`config.mk`:
```
export PLATFORM = ihp-sg13g2
export DESIGN_NAME = uart_rx_ctl_module
export DESIGN_NICKNAME = d
export VERILOG_FILES = /design/src/rtl/uart_rx_ctl_module.sv
export SDC_FILE = /design/constraint.sdc
export NUM_CORES = 1
export LEC_CHECK = 0
export BUFFER_PORTS_ARGS = -buffer_cell sg13g2_buf_2
export CAP_MARGIN = 0
export CORE_MARGIN = 24
export CORE_UTILIZATION = 55
export CTS_BUF_LIST = sg13g2_buf_4
export DETAILED_ROUTE_END_ITERATION = 16
export GPL_ROUTABILITY_DRIVEN = 0
export PLACE_DENSITY = 0.76
export SETUP_SLACK_MARGIN = 0.5
export SKIP_LAST_GASP = 1
export SLEW_MARGIN = 20
export SYNTH_ARGS = -nofsm -noshare
export SYNTH_HDL_FRONTEND = slang
export SYNTH_SLANG_ARGS = --single-unit
```
`constraint.sdc`:
```
create_clock -name CLK -period 1.3 [get_ports CLK]
set_input_delay 0.13 -clock CLK [delete_from_list [all_inputs] [get_ports CLK]]
set_output_delay 0.13 -clock CLK [all_outputs]
set_load 0.01 [all_outputs]
```
`src/rtl/uart_rx_ctl_module.sv`:
```
// UART receive controller: start, 8 data bits LSB first, optional parity, stop.
// Define UART_RX_MAJORITY_EN for a 2-of-3 majority vote at every sample point.
module uart_rx_ctl_module #(
    parameter int CLK_DIV = 434
) (
    input  logic       CLK,
    input  logic       RST,
    input  logic       RX_pin,
    input  logic [1:0] FrameCheck,
    output logic [7:0] RBUF,
    output logic       Doneflg,
    output logic       Parerr,
    output logic       Frmerr,
    output logic       Busy
);
    localparam int HALF_DIV = CLK_DIV / 2;

`ifdef UART_RX_MAJORITY_EN
    localparam logic [15:0] SAMPLE_LAG = 16'd1;
`else
    localparam logic [15:0] SAMPLE_LAG = 16'd0;
`endif
    localparam logic [15:0] START_AT = 16'(HALF_DIV - 1) + SAMPLE_LAG;
    localparam logic [15:0] BIT_AT   = 16'(CLK_DIV - 1) + SAMPLE_LAG;

    typedef enum logic [2:0] {IDLE, START, DATA, PARITY, STOP, DONE} state_t;

    state_t      state;
    logic        rx_meta;
    logic        rx_s;
    logic        rx_s_q;
    logic        rx_bit;
    logic        fall;
    logic        sample_tick;
    logic [15:0] cnt;
    logic [2:0]  bit_idx;
    logic [7:0]  shreg;
    logic [1:0]  mode;
    logic        par_acc;
    logic        par_err;

    // NOTE: synchroniser resets to the idle line level so reset release never looks like a start edge.
    always_ff @(posedge CLK or posedge RST) begin
        if (RST) begin
            rx_meta <= 1'b1;
            rx_s    <= 1'b1;
            rx_s_q  <= 1'b1;
        end else begin
            rx_meta <= RX_pin;
            rx_s    <= rx_meta;
            rx_s_q  <= rx_s;
        end
    end

    assign fall = rx_s_q & ~rx_s;

`ifdef UART_RX_MAJORITY_EN
    logic [1:0] rx_hist;

    always_ff @(posedge CLK or posedge RST) begin
        if (RST) rx_hist <= 2'b11;
        else     rx_hist <= {rx_hist[0], rx_s};
    end

    // Decision one cycle late: votes on the samples at S-1, S and S+1.
    assign rx_bit = (rx_hist[1] & rx_hist[0]) | (rx_hist[1] & rx_s) | (rx_hist[0] & rx_s);
`else
    assign rx_bit = rx_s;
`endif

    assign sample_tick = (state == START) ? (cnt == START_AT) : (cnt == BIT_AT);

    // NOTE: every register here uses <= so all branches see the pre-edge values.
    always_ff @(posedge CLK or posedge RST) begin
        if (RST) begin
            state   <= IDLE;
            cnt     <= '0;
            bit_idx <= '0;
            shreg   <= '0;
            mode    <= '0;
            par_acc <= 1'b0;
            par_err <= 1'b0;
            RBUF    <= '0;
            Doneflg <= 1'b0;
            Parerr  <= 1'b0;
            Frmerr  <= 1'b0;
            Busy    <= 1'b0;
        end else begin
            Doneflg <= 1'b0;
            cnt     <= cnt + 16'd1;
            case (state)
                IDLE: begin
                    cnt <= '0;
                    if (fall) begin
                        state   <= START;
                        mode    <= FrameCheck;
                        bit_idx <= '0;
                        par_acc <= 1'b0;
                        par_err <= 1'b0;
                        Busy    <= 1'b1;
                    end
                end
                START: if (sample_tick) begin
                    cnt <= SAMPLE_LAG;
                    if (rx_bit) begin
                        state <= IDLE;
                        Busy  <= 1'b0;
                    end else begin
                        state <= DATA;
                    end
                end
                DATA: if (sample_tick) begin
                    cnt            <= SAMPLE_LAG;
                    shreg[bit_idx] <= rx_bit;
                    par_acc        <= par_acc ^ rx_bit;
                    bit_idx        <= bit_idx + 3'd1;
                    if (bit_idx == 3'd7)
                        state <= (mode == 2'd1 || mode == 2'd2) ? PARITY : STOP;
                end
                PARITY: if (sample_tick) begin
                    cnt     <= SAMPLE_LAG;
                    par_err <= (mode == 2'd1) ? ~(par_acc ^ rx_bit) : (par_acc ^ rx_bit);
                    state   <= STOP;
                end
                STOP: if (sample_tick) begin
                    cnt     <= SAMPLE_LAG;
                    RBUF    <= shreg;
                    Parerr  <= par_err;
                    Frmerr  <= ~rx_bit;
                    Doneflg <= 1'b1;
                    state   <= DONE;
                end
                DONE: begin
                    cnt   <= '0;
                    Busy  <= 1'b0;
                    state <= IDLE;
                end
                default: state <= IDLE;
            endcase
        end
    end
endmodule

```
==> run metrics, run 1 <==
worst slew pin tran around 0.22 ns; Max Fclk around 760 MHz; Sink Count slightly below 50; outcome finished, violations left; post-DR wirelength/cell roughly 24 µm; r2r setup slk -0.01 ns; H-tree depth 3; clock latency on the worst-skew pair ~0.23 ns; sequential share of the synthesized area 55.8%; placed cell count approximately 260; DRC Markers 0; crit path launch cnt[3]; crit start category flop; pwr dens roughly 650 nW/µm²; combinational fraction of design power between 15 and 20%; Max Clock Skew between 0.005 and 0.006 ns; worst setup path end RBUF[5]; Die Y roughly 140 µm; FF+latch area 2410 µm²; Area growth syn-to-layout 25.8%; CTS tree built; via count 1,833; area of the multi-input gates between 1500 and 2000 µm²; TritonRoute pass-1 iters 4; Gate Count Post-Synth ~220; Max Slew Vio Count 0; class of the worst hold path input port to flop; sw frac between 10% and 20%; ANT nets after route 0; initial antenna violation count 0; Critical R2R Capture RBUF[5]; Root Driver buf_4; final-stage net count around 300; Starting Density 58.5%; time the worst path needs with I/O delays and setup 1.31 ns; CP Capture Type flop; Power Internal 2.83 mW; Yosys reg bits 49; filler instances roughly 280; vias per inst 5.93; normalized max-slew margin between 90% and 100%; Mapped Area 4300 µm²; maximum fanout along the worst path 6; CTS clock-pin slew for the worst setup and hold paths about 0.05 ns; Hold Slack between 0.08 and 0.09 ns; Final Non-Filler Cells 309; Final Hold Vio Count 0; die area 18,600 µm²; first-pass GRT wire length roughly 11,000 µm; Syn Area/Cell between 15 and 20 µm²; largest net degree at the start of global routing 9; setup_tns -0.0616 ns; Well Taps 0; ANT cells 0; final core utilization 73.6%; GRT overflow 0; Row Count 22; Clock power frac between 10% and 20%; Pleak roughly 160 nW; clock buffer depth 2; Syn Nets around 220; dpl hpwl around 4700 µm; Core Area around 7300 µm²; Final setup viols 11; Psw slightly below 0.7 mW; critical path class flop to flop; GRT Util Overall under 10%; power consumption around 3.5 mW; violated checks setup timing; num ports 17; sequential share of power between 60 and 70%; number of global-route vias before repair about 1.8k; Syn. warnings 1; number of CTS-inserted buffers 9; Routed WL 7280 µm; RSZ-0062 raised after global routing yes; fin worst setup slack -0.0131 ns; Worst R2R Start cnt[3]; Port Buf Inserts 16; Arrival @ worst endpoint around 1.4 ns; Data required, critical path 1.41 ns; Max VDD drop 0.0122 V; 1st-iter DRT viols ~160; max_cap viols 0; max-fanout violation count 0; reg2reg path depth 8; fin crit share 101%; DIE WIDTH about 140 µm; fraction of layout cells with a size suffix above 1 33.3%; post-synthesis cell type count 34
[sequential cells by signal (all words and copies together) (netlist names)]
| register | cells |
|---|---|
| Doneflg | 1 |
| bit_idx | 3 |
| Parerr | 1 |
| mode | 2 |
| state | 3 |
| par_acc | 1 |
| shreg | 8 |
| RBUF | 8 |
| rx_s_q | 1 |
| par_err | 1 |
| Frmerr | 1 |
| rx_bit | 1 |
| Busy | 1 |
| rx_meta | 1 |
| cnt | 16 |
[repair_timing]
item / CTS / global route
resized for setup: 45 / 20
hold buffers: 1 / 0
setup buffers: 21 / 8
setup endpoints to repair: 46 / 46
pin swaps: 17 / 19
endpoints found under the hold margin: 1 / 0
[layout by cell type (no fill, tap or decap), types with 5 or more instances in the layout]
| master | Yosys | final |
|---|---|---|
| a21oi_1 | 7 | 5 |
| buf_1 | 2 | 34 |
| buf_2 | 1 | 33 |
| buf_4 | 2 | 10 |
| buf_8 | 1 | 12 |
| dfrbpq_1 | 49 | 41 |
| dfrbpq_2 | 0 | 8 |
| inv_1 | 13 | 15 |
| mux2_1 | 21 | 21 |
| nand2_1 | 11 | 7 |
| nand2_2 | 1 | 5 |
| nand2b_1 | 7 | 7 |
| nand3_1 | 8 | 8 |
| nand4_1 | 7 | 7 |
| nor2_1 | 23 | 14 |
| nor2_2 | 0 | 9 |
| nor3_2 | 2 | 5 |
| nor4_2 | 3 | 7 |
| o21ai_1 | 7 | 7 |
| xnor2_1 | 8 | 8 |
| xor2_1 | 8 | 8 |
[Yosys cell counts (all sizes together)]
library cell / instances / area, µm²
dfrbpq: 49 / 2400
nor2: 23 / 167
mux2: 22 / 401
inv: 13 / 70.8
nand2: 12 / 90.7
nor3: 9 / 96.2
a21oi: 8 / 78.0
nand2b: 8 / 78.0
nand3: 8 / 72.6
xnor2: 8 / 116
xor2: 8 / 116
buf: 7 / 122
nand4: 7 / 76.2
nor4: 7 / 109
o21ai: 7 / 63.5
nor2b: 5 / 45.4
a21o: 4 / 50.8
and2: 4 / 36.3
a22oi: 3 / 32.5
nand3b: 2 / 25.4
a221oi: 1 / 14.5
and3: 1 / 12.7
or2: 1 / 9.07
or4: 1 / 14.5
[per-stage QoR]
| step | cell area [µm²] | setup slack [ns] |
|---|---|---|
| floorplan | 4340 | 0.0140 |
| global placement | 4640 | 0.0367 |
| detailed placement | 4640 | 0.0272 |
| CTS | 5210 | 0.0291 |
| global route | 5410 | -0.0640 |
| finish | 5410 | -0.0131 |
[cells by family after synthesis]
family | count (synthesis) | synth area share, %
xor+xnor | 16 | 5.40
compound gates | 23 | 5.57
buf+inv | 20 | 4.47
simple gates | 88 | 19.4
mux | 22 | 9.33
flops | 49 | 55.8
[how the worst min path moves through the flow]
stage / from / to / cells past startpoint
after detailed placement: rx_meta / rx_bit / 0
after global routing: FrameCheck[1] / mode[1] / 2
final: FrameCheck[0] / mode[0] / 2
after floorplan: RX_pin / rx_meta / 1
after global placement: rx_meta / rx_bit / 0
after CTS: FrameCheck[0] / mode[0] / 2
[power by group through the flow]
stage	clock, mW	combinational [mW]	sequential, mW
after floorplan	0	0.300	2.32
after global placement	0	0.392	2.31
after detailed placement	0	0.400	2.32
after CTS	0.623	0.551	2.30
after global routing	0.684	0.647	2.32
final	0.601	0.599	2.31
[routing by layer]
layer	track usage, %	routed length [µm]	up-vias
Metal1	-	-	974
Metal2	13.8	4000	810
Metal3	8.07	2970	46
Metal4	0.355	294	3
Metal5	0	19	-
[worst max-delay path, cell delays in order, from the launching register on]
cell	delay (ns)
dfrbpq_2	0.20
inv_2	0.03
nand4_1	0.12
o21ai_1	0.22
buf_2	0.15
nand2_2	0.06
or2_2	0.18
buf_8	0.10
mux2_1	0.13
[area by class of cell]
type,count,area share [%]
clock buffers,9,2.42
inverters,13,1.54
clock inverters,7,0.704
flip-flops and latches,49,44.6
multi-input cells,149,33.9
repair buffers,82,16.7
(Power assumes the default switching activity.)
==> inputs of run 2 (changes only) <==
--- a/config.mk
+++ b/config.mk
@@ -14,2 +14,3 @@
 export GPL_ROUTABILITY_DRIVEN = 0
+export HOLD_SLACK_MARGIN = 0.12
 export PLACE_DENSITY = 0.76
--- a/constraint.sdc
+++ b/constraint.sdc
@@ -3,2 +3,2 @@
 set_output_delay 0.13 -clock CLK [all_outputs]
-set_load 0.01 [all_outputs]
+set_load 0.1 [all_outputs]
==> run metrics, run 2 (synthesis results as in run 1) <==
outcome finished, violations left; violated checks setup timing; r2r setup slk -0.008 ns; Final Cell Area about 5500 µm²; commonest non-fill, non-tap cell in the layout dfrbpq_1; Max Slew Vio Count 0; worst slew pin tran 0.224 ns; largest registers cnt x16, RBUF x8, shreg x8; post-DR wirelength/cell around 24 µm; largest net degree at the start of global routing 9; Row Count 22; Clock power frac approximately 17%; post-place instance area ~4600 µm²; RSZ-0062 raised after global routing yes; Max VDD drop around 0.013 V; combinational fraction of design power about 17%; CP Buf/Inv Count 3; Setup WS pre-CTS approximately 0.027 ns; Area growth syn-to-layout 28.7%; initial antenna violation count 0; clock buffer depth 2; H-tree depth 3; Worst R2R Start cnt[3]; Max Clock Skew 0.00644 ns; ANT nets after route 0; maximum fanout along the worst path 4; via count 1,826; dpl hpwl about 4700 µm; placed cell count between 200 and 300; Final setup viols 3; Routed WL around 7400 µm; number of CTS-inserted buffers 9; sw frac 19.7%; crit start category flop; CP top delay family simple AND/OR/NAND/NOR gates; Final Non-Filler Cells 313; Pleak between 150 and 200 nW; DIE WIDTH around 140 µm; Worst Hold Depth 0; largest reg by FF count cnt; max-fanout violation count 0; clock latency on the worst-skew pair around 0.23 ns; Arrival @ worst endpoint between 1 and 1.5 ns; Data required, critical path roughly 1.4 ns; time the worst path needs with I/O delays and setup around 1.3 ns; fraction of layout cells with a size suffix above 1 32.6%; GRT Util Overall under 10%; DRC Markers 0; number of global-route vias before repair ~1.9k; Core Area 7340 µm²; crit-path max cell delay between 0.2 and 0.25 ns; fin worst setup slack -0.00834 ns; setup_tns -0.0173 ns; Power Internal 2.83 mW; Port Buf Inserts 16; 1st-iter DRT viols approximately 160; critical path class flop to flop; pwr dens between 600 and 700 nW/µm²; hold endpoint rx_bit; first-pass GRT wire length approximately 11,000 µm; hold path start rx_meta; max reg flops 16; num ports 17; max_cap viols 0; GRT overflow 0; Starting Density 58.5%; normalized max-slew margin between 90% and 100%; CTS tree built; CTS clock-pin slew for the worst setup and hold paths around 0.050 ns; Max Fclk ~760 MHz; Well Taps 0; Final Hold Vio Count 0; crit-path cells inv_2 -> nand4_1 -> o21ai_1 -> buf_2 -> nand2_2 -> or2_2 -> buf_8 -> mux2_1; vias per inst just under 6; CP Capture Type flop; die area between 15,000 and 20,000 µm²; Critical R2R Capture RBUF[6]; Psw between 0.6 and 0.7 mW; class of the worst hold path flop to flop; Die Y 136 µm; Root Driver buf_4; reg2reg path depth 8; sequential share of power 65.4%; filler instances approximately 280; TritonRoute pass-1 iters 4; Slowest-stage cell, CP o21ai_1; final-stage net count ~310; fin crit share 101%; Sink Count about 50; most frequent cells in the layout dfrbpq_1 (41), buf_1 (36), mux2_1 (21), buf_2 (21), buf_4 (20); ANT cells 0
## run 2: cell count changes in the layout (fill, tap and decap cells not counted)
cell	change
buf_8	+1
buf_1	+2
dlygate4sd3_1	+3
buf_2	-12
buf_4	+10
## run 2: layout make-up
type	count	area, µm²	share of cell area (%)
sequential	49	2410	43.7
multi-input combinational	149	1840	33.2
timing repair buffer	86	1030	18.6
clock buffer	9	131	2.36
inverter	13	83.5	1.51
clock inverter	7	38.1	0.689
## run 2: metrics by stage
stage / hold WS [ns] / util, % / total power, mW
2_1_floorplan: 0.181 / - / 2.62
3_3_place_gp: 0.186 / 63.2 / 2.71
3_5_place_dp: 0.188 / 63.2 / 2.72
4_1_cts: 0.121 / 71.6 / 3.48
5_1_grt: 0.207 / 75.3 / 3.66
6_report: 0.200 / 75.3 / 3.53
## run 2: how the worst max path moves through the flow
stage	start	end	slack (ns)	depth (start not counted)
2_1_floorplan	state[1]	shreg[0]	0.01	8
3_3_place_gp	cnt[6]	RBUF[7]	0.04	8
3_5_place_dp	cnt[3]	RBUF[6]	0.03	8
4_1_cts	cnt[8]	shreg[4]	0.03	7
5_1_grt	cnt[3]	RBUF[6]	-0.06	8
6_report	cnt[3]	RBUF[6]	-0.008	8
## run 2: power by group through the flow
stage	clock [mW]	combinational, mW	sequential [mW]
2_1_floorplan	0	0.300	2.32
3_3_place_gp	0	0.393	2.31
3_5_place_dp	0	0.400	2.32
4_1_cts	0.623	0.555	2.30
5_1_grt	0.685	0.660	2.32
6_report	0.609	0.609	2.31
## run 2: routing by layer
layer / track usage, % / up-vias / wire [µm]
Metal1: - / 985 / -
Metal2: 14.0 / 796 / 4140
Metal3: 8.17 / 45 / 2960
Metal4: 0.279 / 0 / 341
Metal5: 0 / - / 0
## run 2: repair_timing
item	4_1_cts	5_1_grt
pin swaps	17	19
gates cloned	0	0
resized for setup	48	29
endpoints found under the hold margin	3	2
hold buffers	3	1
endpoints found under the setup margin	49	55
setup buffers	21	9
==> inputs of run 3 (changes only) <==
--- a/config.mk
+++ b/config.mk
@@ -16,2 +16,3 @@
 export PLACE_DENSITY = 0.76
+export RECOVER_POWER = 50
 export SETUP_SLACK_MARGIN = 0.5
==> constraint.sdc (replaced) <==
create_clock -name CLK -period 1.15 [get_ports CLK]
set_input_delay 0 -clock CLK [delete_from_list [all_inputs] [get_ports CLK]]
set_output_delay 0 -clock CLK [all_outputs]
set_load 0.1 [all_outputs]
==> run metrics, run 3 (synthesis results as in run 1) <==
largest net degree at the start of global routing 9; Port Buf Inserts 16; Final Non-Filler Cells approximately 330; commonest non-fill, non-tap cell in the layout buf_1; pwr dens around 700 nW/µm²; number of CTS-inserted buffers 9; time the worst path needs with I/O delays and setup between 1 and 1.5 ns; die area 18,600 µm²; outcome finished, violations left; via count between 1.5k and 2k; num ports 17; fin worst setup slack -0.166 ns; worst slew pin tran between 0.2 and 0.25 ns; Pleak between 150 and 200 nW; largest registers cnt x16, RBUF x8, shreg x8; H-tree depth 3; Routed WL between 7000 and 8000 µm; crit path launch state[1]; max_cap viols 0; Row Count 22; area of the multi-input gates roughly 1800 µm²; worst setup path end shreg[3]; Well Taps 0; Max VDD drop 0.00940 V; post-DR wirelength/cell 23.5 µm; reg2reg path depth 8; Worst R2R Start state[1]; power consumption 3.97 mW; vias per inst approximately 6.0; Sink Count 49; DIE WIDTH between 100 and 150 µm; CP Capture Type flop; clock latency on the worst-skew pair approximately 0.23 ns; first-pass GRT wire length approximately 11,000 µm; dpl hpwl approximately 4900 µm; Final setup viols 38; CTS clock-pin slew for the worst setup and hold paths ~0.050 ns; number of global-route vias before repair about 1.9k; GRT overflow 0; fraction of layout cells with a size suffix above 1 between 20% and 30%; TritonRoute pass-1 iters 4; Critical R2R Capture shreg[3]; FF+latch area 2410 µm²; Max Fclk 760 MHz; largest reg by FF count cnt; max-fanout violation count 0; Max Clock Skew approximately 0.0060 ns; DRC Markers 0; critical path class flop to flop; RSZ-0062 raised after global routing yes; GRT Util Overall approximately 5.5%; final-stage net count 327; 1st-iter DRT viols around 130; Data required, critical path between 1 and 1.5 ns; CTS tree built; Arrival @ worst endpoint around 1.4 ns; r2r setup slk -0.17 ns; clock buffer depth 2; Setup WS pre-CTS -0.0983 ns; Max Slew Vio Count 0; most frequent cells in the layout buf_1 (53), dfrbpq_1 (41), mux2_1 (21), buf_4 (21), inv_1 (18); Final Hold Vio Count 0; Hold Slack around 0.21 ns; fin crit share 114%; filler instances around 260; Core Area about 7300 µm²; max reg flops 16; normalized max-slew margin 91.4%; Worst Hold Depth 0; Starting Density between 50% and 60%; Die Y roughly 140 µm; ANT cells 0; class of the worst hold path flop to flop; Root Driver buf_4; Area growth syn-to-layout 31.8%; setup_tns -3.09 ns; violated checks setup timing; maximum fanout along the worst path 8; initial antenna violation count 0; ANT nets after route 0; crit start category flop; placed cell count about 290
-- run 3: layout make-up --
type,instances,area share [%]
Clock buffer,9,2.31
Clock inverter,7,0.673
Inverter,13,1.38
Multi-Input combinational cell,149,32.3
Sequential cell,49,42.6
Timing Repair Buffer,100,20.7
-- run 3: routing by layer --
metal | global-route usage [%] | vias to the layer above | routed length (µm)
Metal1 | - | 1003 | -
Metal2 | 14.1 | 890 | 4090
Metal3 | 8.52 | 59 | 3330
Metal4 | 0 | 0 | 271
Metal5 | 0 | - | 0
-- run 3: where the power goes --
group	internal (mW)	switching, mW	total, mW
clock network	0.307	0.389	0.696
registers	2.52	0.0878	2.60
logic	0.368	0.299	0.667
total	3.19	0.776	3.97
-- run 3: metrics by stage --
| step | utilization [%] | area, µm² |
|---|---|---|
| after detailed placement | 66.2 | 4860 |
| after CTS | 74.1 | 5450 |
| final | 77.1 | 5660 |
| after global placement | 66.2 | 4860 |
| after global routing | 77.1 | 5660 |
| after floorplan | - | 4380 |
-- run 3: critical path: stages (launching register included) --
cell      delay (ns)
dfrbpq_1        0.18
nand2b_2        0.10
or4_1           0.22
a21oi_2         0.09
nand3_1         0.13
buf_8           0.13
buf_1           0.08
nor3_2          0.09
mux2_1          0.19
-- run 3: how the worst min path moves through the flow --
stage                     startpoint  slack [ns]       end
after floorplan               RX_pin        0.05   rx_meta
after CTS                        RST        0.16  shreg[6]
after detailed placement      RX_pin        0.11   rx_meta
after global placement        RX_pin        0.11   rx_meta
final                        rx_meta        0.21    rx_bit
after global routing          RX_pin        0.21   rx_meta
-- run 3: repair_timing --
action,4_1_cts,5_1_grt
setup endpoints to repair,57,50
setup buffers,17,4
pin swaps,13,14
resized for setup,42,23
hold buffers,4,0
endpoints found under the hold margin,4,0
